[src/rtl/udp_seq_eval.sv]
// Sequential UDP evaluator: a loader fills the primitive's state table row by row,
// then each accepted input vector is matched against the rows in order.
module udp_seq_eval #(
   parameter int N_IN = 2,
   parameter int DEPTH = 16,
   parameter logic [1:0] INIT = 2'b01,
   localparam int IDX_W = (DEPTH > 1) ? $clog2(DEPTH) : 1,
   localparam int ROW_W = 4 * N_IN + 5
) (
   input  logic                clk,
   input  logic                rst_n,
   input  logic                load_valid,
   output logic                load_ready,
   input  logic [ROW_W-1:0]    load_data,
   input  logic                load_last,
   input  logic                in_valid,
   output logic                in_ready,
   input  logic [2*N_IN-1:0]   in_vals,
   output logic                out_valid,
   output logic [1:0]          out,
   output logic                matched,
   output logic [IDX_W-1:0]    match_idx,
   output logic                load_err
);

   localparam int CNT_W = $clog2(DEPTH + 1);
   localparam logic [1:0] VAL_X = 2'b10;

   typedef enum logic [1:0] {EMPTY, READY, SCAN} state_t;

   state_t              state_q, state_d;
   logic [CNT_W-1:0]    wr_ptr_q, wr_ptr_d;
   logic [CNT_W-1:0]    row_count_q, row_count_d;
   logic [CNT_W-1:0]    scan_q, scan_d;
   logic [2*N_IN-1:0]   cur_q, cur_d;
   logic [2*N_IN-1:0]   prv_q, prv_d;
   logic [1:0]          out_q, out_d;
   logic                out_valid_q, out_valid_d;
   logic                matched_q, matched_d;
   logic [IDX_W-1:0]    match_idx_q, match_idx_d;
   logic                load_err_q, load_err_d;

   logic [ROW_W-1:0]    table_mem [DEPTH];
   logic                tbl_we;
   logic [ROW_W-1:0]    row;
   logic [N_IN-1:0]     changed;
   logic [3:0]          edge_cnt;
   logic [2:0]          edge_pos;
   logic                lvl_ok, edge_ok, st_ok, in_range, row_hit;
   logic [1:0]          next_code;

   function automatic logic level_match(input logic [3:0] sym, input logic [1:0] v);
      logic r;
      case (sym)
         4'd0:    r = (v == 2'b00);
         4'd1:    r = (v == 2'b01);
         4'd2:    r = (v == VAL_X);
         4'd3:    r = (v != 2'b11);
         4'd4:    r = (v[1] == 1'b0);
         default: r = 1'b0;
      endcase
      return r;
   endfunction

   function automatic logic is_edge(input logic [3:0] sym);
      return (sym >= 4'd8) && (sym <= 4'd12);
   endfunction

   function automatic logic edge_match(input logic [3:0] sym, input logic [1:0] p,
                                       input logic [1:0] c);
      logic r;
      case (sym)
         4'd8:    r = (p == 2'b00) && (c == 2'b01);
         4'd9:    r = (p == 2'b01) && (c == 2'b00);
         4'd10:   r = ((p == 2'b00) && ((c == 2'b01) || (c == VAL_X))) ||
                      ((p == VAL_X) && (c == 2'b01));
         4'd11:   r = ((p == 2'b01) && ((c == 2'b00) || (c == VAL_X))) ||
                      ((p == VAL_X) && (c == 2'b00));
         4'd12:   r = (p != c);
         default: r = 1'b0;
      endcase
      return r;
   endfunction

   always_ff @(posedge clk) begin
      if (tbl_we) table_mem[wr_ptr_q[IDX_W-1:0]] <= load_data;
   end

   // An edge row fires only when its own input is the sole input that changed.
   always_comb begin
      row       = table_mem[scan_q[IDX_W-1:0]];
      in_range  = (scan_q < row_count_q);
      edge_cnt  = '0;
      edge_pos  = '0;
      lvl_ok    = 1'b1;
      edge_ok   = 1'b0;
      changed   = '0;
      for (int i = 0; i < N_IN; i++) begin
         changed[i] = (cur_q[2*i +: 2] != prv_q[2*i +: 2]);
         if (is_edge(row[4*i +: 4])) begin
            edge_cnt = edge_cnt + 4'd1;
            edge_pos = 3'(i);
            edge_ok  = edge_match(row[4*i +: 4], prv_q[2*i +: 2], cur_q[2*i +: 2]);
         end else if (!level_match(row[4*i +: 4], cur_q[2*i +: 2])) begin
            lvl_ok = 1'b0;
         end
      end
      st_ok     = level_match({1'b0, row[ROW_W-1 -: 3]}, out_q);
      next_code = row[4*N_IN +: 2];
      case (edge_cnt)
         4'd0:    row_hit = in_range && lvl_ok && st_ok;
         4'd1:    row_hit = in_range && lvl_ok && st_ok && edge_ok &&
                            (changed == (N_IN'(1) << edge_pos));
         default: row_hit = 1'b0;
      endcase
   end

   always_comb begin
      state_d     = state_q;
      wr_ptr_d    = wr_ptr_q;
      row_count_d = row_count_q;
      load_err_d  = load_err_q;
      scan_d      = scan_q;
      cur_d       = cur_q;
      prv_d       = prv_q;
      out_d       = out_q;
      out_valid_d = 1'b0;
      matched_d   = matched_q;
      match_idx_d = match_idx_q;
      tbl_we      = 1'b0;
      load_ready  = (state_q != SCAN);
      in_ready    = (state_q == READY);

      if (load_valid && load_ready) begin
         if (wr_ptr_q < CNT_W'(DEPTH)) begin
            tbl_we   = 1'b1;
            wr_ptr_d = wr_ptr_q + CNT_W'(1);
         end else begin
            load_err_d = 1'b1;
         end
         if (load_last) begin
            row_count_d = (wr_ptr_q < CNT_W'(DEPTH)) ? wr_ptr_q + CNT_W'(1) : CNT_W'(DEPTH);
            wr_ptr_d    = '0;
            if (state_q == EMPTY) state_d = READY;
         end
      end

      case (state_q)
         READY: begin
            if (in_valid) begin
               cur_d   = in_vals;
               prv_d   = cur_q;
               scan_d  = '0;
               state_d = SCAN;
            end
         end
         SCAN: begin
            if (row_hit) begin
               out_valid_d = 1'b1;
               matched_d   = 1'b1;
               match_idx_d = scan_q[IDX_W-1:0];
               out_d       = (next_code == 2'b11) ? out_q : next_code;
               state_d     = READY;
            end else if (!in_range || (scan_q + CNT_W'(1) >= row_count_q)) begin
               out_valid_d = 1'b1;
               matched_d   = 1'b0;
               out_d       = VAL_X;
               state_d     = READY;
            end else begin
               scan_d = scan_q + CNT_W'(1);
            end
         end
         default: ;
      endcase
   end

   always_ff @(posedge clk or negedge rst_n) begin
      if (!rst_n) begin
         state_q     <= EMPTY;
         wr_ptr_q    <= '0;
         row_count_q <= '0;
         load_err_q  <= 1'b0;
         scan_q      <= '0;
         cur_q       <= {N_IN{VAL_X}};
         prv_q       <= {N_IN{VAL_X}};
         out_q       <= INIT;
         out_valid_q <= 1'b0;
         matched_q   <= 1'b0;
         match_idx_q <= '0;
      end else begin
         state_q     <= state_d;
         wr_ptr_q    <= wr_ptr_d;
         row_count_q <= row_count_d;
         load_err_q  <= load_err_d;
         scan_q      <= scan_d;
         cur_q       <= cur_d;
         prv_q       <= prv_d;
         out_q       <= out_d;
         out_valid_q <= out_valid_d;
         matched_q   <= matched_d;
         match_idx_q <= match_idx_d;
      end
   end

   assign out       = out_q;
   assign out_valid = out_valid_q;
   assign matched   = matched_q;
   assign match_idx = match_idx_q;
   assign load_err  = load_err_q;

endmodule

[config.mk]
export PLATFORM = ihp-sg13g2
export DESIGN_NAME = udp_seq_eval
export DESIGN_NICKNAME = d
export VERILOG_FILES = /design/src/rtl/udp_seq_eval.sv
export SDC_FILE = /design/constraint.sdc
export NUM_CORES = 1
export LEC_CHECK = 0
export ABC_AREA = 1
export BUFFER_PORTS_ARGS = -buffer_cell sg13g2_buf_4
export CAP_MARGIN = 10
export CORE_UTILIZATION = 61
export CTS_CLUSTER_SIZE = 4
export DETAILED_ROUTE_END_ITERATION = 8
export PLACE_DENSITY = 0.82
export SYNTH_ARGS = -nofsm -noshare
export SYNTH_HDL_FRONTEND = slang
export SYNTH_SLANG_ARGS = --single-unit
[constraint.sdc]
create_clock -name clk -period 2.3 [get_ports clk]
set_input_delay 0.23 -clock clk [delete_from_list [all_inputs] [get_ports clk]]
set_output_delay 0.23 -clock clk [all_outputs]
set_load 0.01 [all_outputs]
==> results.toml, run 1 <==
[finish]
fin_cells = 1807
layout.cell_area.non_filler_sq_mm = 0.02783
antenna_cells = 0
layout.filler_cells = 1389
ratio_of_cells_with_drive_above_1_in_the_final_layout_pct = 10.07
layout.core_utilization_pct = 77.46
layout-area-overhead-vs-synth_pct = 25.81
nNetsFinal = 1827

[timing]
fin_crit_ns = 2.111
timing.final.hold_violations = 0
timing.slew.headroom_pct = 77.36
hold-worst-slack_ns = 0.05207
setup_viol = 0
worst_pin_slew_ns = 0.5677
slew_viol_final = 0
clock_skew_ns = 0.01486
fin_crit_sh_pct = 91.80
fanout_violations = 1
fin_tns_setup_ns = 0
fmax_mhz = 473.6

[synthesis]
synth_xor_xnor_area_share_pct = 0.2625
postSynthCellCount = 1428
synth_cell_types = 32
yosys_warnings = 1
dominant_combinational_cell_family_by_area_after_synthesis = "simple AND/OR/NAND/NOR gates"
synthSimpleGateAreaFrac_pct = 25.17
muxShareOfSynthArea_pct = 0
synth.top_cell.area_share_pct = 53.60
synthFlopType = "sg13g2_dfrbpq_1"
netlist_area_sq_mm = 0.02212
syn-mean-instance-area_sq_um = 15.49
yosys_register_bits = 242
synth_compound_gate_area_share_pct = 13.57
synth_top_cells_by_count = "369 x sg13g2_nand2_1, 242 x sg13g2_dfrbpq_1, 236 x sg13g2_o21ai_1"
library_cell_with_the_largest_summed_area_after_synthesis = "sg13g2_dfrbpq_1"
yosysSeqAreaShare_pct = 53.60
yosys.cell_count.top_type = "sg13g2_nand2_1"
ranking_of_synthesized_cells_by_area = "sg13g2_dfrbpq_1 54%, sg13g2_nand2_1 12%, sg13g2_o21ai_1 9.7%, sg13g2_nand3_1 5.4%, sg13g2_nand2b_1 3.4%"

[floorplanning]
dieArea_sq_mm = 0.05082
dieHeight_microns = 225.4
core_area_sq_mm = 0.03593
dieWidth_microns = 225.4
effective_utilization_at_floorplan_pct = 61.57
boundaryPins = 33
n_tap_cell = 0
placement_rows = 50

[placement]
place.gp.congestion = 0.4652
detailed_placer_s_ending_hpwl_microns = 33030
port_buffers = 32
detailed_place.area_sq_mm = 0.02400
numPlacedInstances = 1716

[routing]
dr.pass1.iters = 5
detail_route.wl_per_cell_microns = 26.60
detailroute.via_count = 11240
finalWirelength_microns = 48060
vias_per_cell = 6.222
initialDrtViolationCount = 845
drt_drc_violations_left = 0
ant_nets = 0

[hold_path]
min_path_type = "in -> reg"
timing.hold.worst.start = "load_data[2]"
holdPathStages = 3

[critical_path]
critPathMaxFanout = 8
timing.reg2reg.worst_path_depth = 16
timing.critical_path.required_ns = 2.57
critPathLaunch = "scan_q[0]$_DFFE_PN0P_"
critical_path_arrival_ns = 2.38
cp-end-kind = "flip-flop"
critical_path.startpoint_type = "flip-flop"
path_class = "reg -> reg"
critical_path.reg2reg.startpoint = "scan_q[0]$_DFFE_PN0P_"

[run_status]
outcome = "finished with violations"
violations = "max-fanout violations"

[power_and_ir_drop]
total_leakage_power_uw = 0.7420
netSwitchingFraction_pct = 17.50
share_clk_of_total_power_pct = 46.9
share_comb_of_total_power_pct = 6.8
power.internal_uw = 12000
share_seq_of_total_power_pct = 46.3
net-switching-power_uw = 2546
power_per_cell_area_mw_per_mm2 = 522.7
worst_ir_drop_vdd_mv = 6.570

[grt]
groute.usage.overall_pct = 12.61
globalRouteOverflowTotal = 0
grt_pass1_wl_microns = 74760
vias_in_the_first_global_route = 10800
grt_start_max_net_pins = 17
antenna_violations_before_repair = 0

[cts]
cts-root-to-sink-buffers = 3
h-tree-depth = 4
cts.clk_slew.worst_paths_ns = 0.02
cts_tree = "done"
cts_sink_cnt = 242
clockRootBuffer = "sg13g2_buf_8"
worstSkewPairLatency_ns = 0.40
tritoncts.num_buffers = 78

[run]
max_cap_violations = 0
layout by cell type (no fill, tap or decap), types with 29 or more instances in the layout:
cell type | netlist | final
sg13g2_a21oi_1 | 67 | 67
sg13g2_buf_1 | 67 | 125
sg13g2_buf_16 | 5 | 80
sg13g2_buf_2 | 13 | 29
sg13g2_buf_4 | 6 | 35
sg13g2_dfrbpq_1 | 242 | 239
sg13g2_inv_1 | 54 | 54
sg13g2_nand2_1 | 369 | 367
sg13g2_nand2b_1 | 83 | 83
sg13g2_nand3_1 | 132 | 132
sg13g2_nor2_1 | 65 | 65
sg13g2_o21ai_1 | 236 | 236
sg13g2_tiehi | 1 | 208
metal layers:
| metal | track usage [%] | wire, microns | vias up |
|---|---|---|---|
| Metal1 | - | - | 5455 |
| Metal2 | 32.45 | 24060 | 5152 |
| Metal3 | 18.62 | 19890 | 628 |
| Metal4 | 0.8960 | 4012 | 9 |
| Metal5 | 0.04094 | 103 | - |
path summary, 6_finish.rpt:
kind | endpoint | slack [ns]
min in group asynchronous | prv_q[1]$_DFFE_PN1P_ | 0.41
setup / recovery | scan_q[4]$_DFFE_PN0P_ | 0.19
setup reg to reg | scan_q[4]$_DFFE_PN0P_ | 0.19
max in group asynchronous | matched$_DFFE_PN0P_ | 1.46
hold / removal | table_mem[1][2]$_DFFE_PP_ | 0.05
hold reg to reg | table_mem[1][0]$_DFFE_PP_ | 0.28
logic make-up (layout without fill, tap and decap cells):
logic type / count (synthesis) / in the layout
other: 1 / 208
AO/OA/AOI/OAI: 323 / 323
AND/OR/NAND/NOR: 694 / 694
XOR/XNOR: 4 / 4
flip-flops: 242 / 242
buffers and inverters: 164 / 336
through the flow:
step | setup WS, ns | total power [uW]
final | 0.1886 | 14550
after detailed placement | 0.07471 | 7672
after global routing | -0.04374 | 14910
after floorplan | 0.6790 | 7385
after CTS | 0.03279 | 14500
after global placement | 0.1532 | 7623
registers in the layout (all words and copies together), names as in the netlist:
register and count:
cur_q 4, load_err 1, match_idx 4, matched 1
out 2, out_valid 1, prv_q 4, row_count_q 5
scan_q 5, state_q 2, table_mem 208, wr_ptr_q 5
power by group through the flow:
stage,logic [uW],registers (uW),clock network [uW]
after global routing,1110,6780,7030
after CTS,945,6730,6830
after global placement,877,6750,0
after detailed placement,913,6760,0
final,988,6740,6820
after floorplan,695,6690,0
repair_timing:
| item | 4_1_cts | 5_1_grt |
|---|---|---|
| setup buffers | 0 | 4 |
| endpoints found under the hold margin | 2 | 5 |
| hold buffers | 2 | 3 |
| resized for setup | 0 | 18 |
| setup endpoints to repair | 0 | 13 |
layout make-up:
| cell class | count | area (sq um) | area share (%) |
|---|---|---|---|
| timing repair buffer | 195 | 1784 | 6.409 |
| tie | 208 | 1510 | 5.424 |
| inverter | 59 | 382.8 | 1.376 |
| multi-input combinational | 1021 | 8633 | 31.02 |
| clock buffer | 81 | 3652 | 13.12 |
| clock inverter | 1 | 7.258 | 0.02608 |
| sequential | 242 | 11860 | 42.62 |
worst max-delay path, cell delays in order, from the launching register on:
cell	delay (ns)
sg13g2_dfrbpq_2	0.27
sg13g2_buf_4	0.16
sg13g2_buf_2	0.15
sg13g2_buf_1	0.23
sg13g2_a21oi_1	0.13
sg13g2_o21ai_1	0.07
sg13g2_nand3_1	0.10
sg13g2_nand3_1	0.05
sg13g2_and2_1	0.18
sg13g2_nand2_1	0.10
sg13g2_nand3_1	0.06
sg13g2_nor2_2	0.06
sg13g2_nor2b_2	0.08
sg13g2_nand2_2	0.13
sg13g2_nand2_2	0.08
sg13g2_nand2_1	0.08
sg13g2_nand2_1	0.05
Power figures use the tool's default switching activity.
==> run 2, diff against run 1 <==
--- a/config.mk
+++ b/config.mk
@@ -11,6 +11,7 @@
 export CORE_UTILIZATION = 61
 export CTS_CLUSTER_SIZE = 4
 export DETAILED_ROUTE_END_ITERATION = 8
+export HOLD_SLACK_MARGIN = 0.02
 export PLACE_DENSITY = 0.82
 export SYNTH_ARGS = -nofsm -noshare
 export SYNTH_HDL_FRONTEND = slang
==> constraint.sdc (replaced) <==
create_clock -name clk -period 2.3 [get_ports clk]
set_input_delay 0.345 -clock clk [delete_from_list [all_inputs] [get_ports clk]]
set_output_delay 0.345 -clock clk [all_outputs]
set_load 0.01 [all_outputs]
==> run 2 against run 1 <==
The flow still finishes with violations (max-fanout violations). Flip-flop and latch count did not move. Non-clock buffer count increased by 12. Final cell count rose by 0.66%. Via count decreased by 0.52%. Worst hold slack improved by 0.065 ns. Total power is essentially flat. Worst setup slack got worse by 0.16 ns. Design area increased by 0.42%. Sequential power about the same. Wire length up 1.0%. Register-to-register slack worse by 0.16 ns. Highest routed layer is now Metal4.
==> results.toml, run 2 (synthesis gave the netlist of run 1 again) <==
[timing]
timing.slew.headroom_pct = 82.27
fin_crit_sh_pct = 98.60
slew_viol_final = 0
fmax_mhz = 441.0
final.setup.worst_slack_ns = 0.03221
fin_crit_ns = 2.268
clock_skew_ns = 0.006126
fanout_violations = 1
setup_viol = 0
worst_pin_slew_ns = 0.4446
timing.final.hold_violations = 0

[finish]
seqCellArea_sq_mm = 0.01186
multi_input_comb_area_sq_mm = 0.008647
layout-area-overhead-vs-synth_pct = 26.35
fin_cells = 1819
layout.filler_cells = 1401
mostFrequentLayoutCells = "366 x sg13g2_nand2_1, 239 x sg13g2_dfrbpq_1, 236 x sg13g2_o21ai_1, 208 x sg13g2_tiehi, 134 x sg13g2_buf_1"
antenna_cells = 0
ratio_of_cells_with_drive_above_1_in_the_final_layout_pct = 10.61
largest_reg_flops = 208
nNetsFinal = 1839
mostFrequentLayoutCell = "sg13g2_nand2_1"

[critical_path]
path_class = "reg -> reg"
critPathMaxFanout = 8
critical_path.reg2reg.startpoint = "scan_q[0]$_DFFE_PN0P_"
worstReg2RegEnd = "match_idx[2]$_DFFE_PN0P_"
slowest_stage = "sg13g2_dfrbpq_2"
crit_chain = "nor2_2 -> buf_8 -> buf_2 -> nand2_1 -> nand3_1 -> nand3_1 -> buf_4 -> nand2_2 -> o21ai_1 -> nand3_1 -> nor2_2 -> nand2_1 -> nor2b_1 -> nand2_1 -> nor2_2 -> buf_1 -> nor2_1 -> a21oi_1"
cp-end-kind = "flip-flop"
reg2reg_setup_slack_ns = 0.03
critical_path.startpoint_type = "flip-flop"
critPathLaunch = "scan_q[0]$_DFFE_PN0P_"
critical_path_arrival_ns = 2.52
timing.critical_path.required_ns = 2.56
cp_slowest_stage_delay_ns = 0.26
timing.reg2reg.worst_path_depth = 18

[routing]
detailroute.via_count = 11190
detail_route.wl_per_cell_microns = 26.69
vias_per_cell = 6.149
ant_nets = 0
drt_drc_violations_left = 0
dr.pass1.iters = 5
finalWirelength_microns = 48560
initialDrtViolationCount = 852

[power_and_ir_drop]
total_leakage_power_uw = 0.7334
power_per_cell_area_mw_per_mm2 = 521.0
worst_ir_drop_vdd_mv = 8.402

[hold_path]
timing.hold.worst.start = "in_vals[3]"
min_path_type = "in -> reg"
holdPathStages = 2
holdPathEnd = "cur_q[3]$_DFFE_PN1P_"

[cts]
cts.clk_slew.worst_paths_ns = 0.02
worstSkewPairLatency_ns = 0.38
tritoncts.num_buffers = 78
cts_sink_cnt = 242
cts-root-to-sink-buffers = 3
clockRootBuffer = "sg13g2_buf_8"
cts_tree = "done"
h-tree-depth = 4

[floorplanning]
core_area_sq_mm = 0.03593
dieArea_sq_mm = 0.05082
dieWidth_microns = 225.4
boundaryPins = 33
dieHeight_microns = 225.4
effective_utilization_at_floorplan_pct = 61.57
n_tap_cell = 0
placement_rows = 50

[grt]
top_usage_layer = "Metal2"
global_route_metal2_usage_pct = 31.79
grt_start_max_net_pins = 17
grt_pass1_wl_microns = 74490
groute.usage.overall_pct = 12.54
globalRouteOverflowTotal = 0
grt_util_metal3_pct = 18.74
antenna_violations_before_repair = 0
vias_in_the_first_global_route = 10760
gr-usage-metal4_pct = 1.154

[run_status]
outcome = "finished with violations"
violations = "max-fanout violations"

[run]
max_cap_violations = 0

[placement]
detailed_placer_s_ending_hpwl_microns = 33810
port_buffers = 32
place.gp.congestion = 0.4965
numPlacedInstances = 1716
dpl_worst_slack_ns = 0.08256
## run 2: cell types whose count changed in the layout (fill, tap and decap cells not counted), sizes merged
cell         delta
dlygate4sd3     -5
buf            +17
## run 2: area by class of cell
class / count / share of cell area (%)
sequential: 242 / 42.44
tie: 208 / 5.402
clock inverter: 1 / 0.02597
multi-input combinational: 1021 / 30.94
timing repair buffer: 207 / 6.752
clock buffer: 81 / 13.07
inverter: 59 / 1.370
## run 2: how the worst max path moves through the flow
| stage | endpoint | slack (ns) | cells after the start |
|---|---|---|---|
| 3_5_place_dp | scan_q[1]$_DFFE_PN0P_ | 0.08 | 17 |
| 2_1_floorplan | scan_q[2]$_DFFE_PN0P_ | 0.68 | 19 |
| 6_report | match_idx[2]$_DFFE_PN0P_ | 0.03 | 18 |
| 3_3_place_gp | match_idx[0]$_DFFE_PN0P_ | 0.16 | 17 |
| 5_1_grt | scan_q[1]$_DFFE_PN0P_ | -0.10 | 18 |
| 4_1_cts | scan_q[1]$_DFFE_PN0P_ | 0.03 | 17 |
## run 2: repair_timing
item,CTS,global route
hold buffers,0,0
setup buffers,0,21
pin swaps,2,12
setup endpoints to repair,11,13
endpoints found under the hold margin,0,0
gates resized for setup,2,21
cloned,0,0
## run 2: through the flow
| stage | area (sq um) | setup TNS [ns] | power (uW) | hold WS, ns | util [%] |
|---|---|---|---|---|---|
| final | 27950 | 0 | 14560 | 0.1175 | 77.79 |
| after global routing | 27950 | -0.7892 | 14900 | 0.08807 | 77.79 |
| after CTS | 27700 | 0 | 14500 | 0.09048 | 77.10 |
| after detailed placement | 24030 | 0 | 7682 | 0.2781 | 66.89 |
| after global placement | 24030 | 0 | 7625 | 0.2748 | 66.89 |
| after floorplan | 23620 | 0 | 7385 | 0.2649 | - |
## run 2: layer usage
layer   vias to the layer above  part of all wire, %  wire (microns)
Metal1                     5472                    -               -
Metal2                     5136                   50           24120
Metal3                      577                   42           20230
Metal4                        0                  8.7            4201
Metal5                        -                    0               0
## run 2: report_power, final
group	internal (uW)	switching, uW
logic	414	584
registers	6530	220
clock network	5060	1750
## run 2: worst max-delay path: cells and delay by family, from the launching register on
kind / cells / cell delay, ns
buffers and inverters: 4 / 0.46
DFF: 1 / 0.26
AOI/OAI and AO/OA: 2 / 0.29
and+or+nand+nor: 12 / 1.12
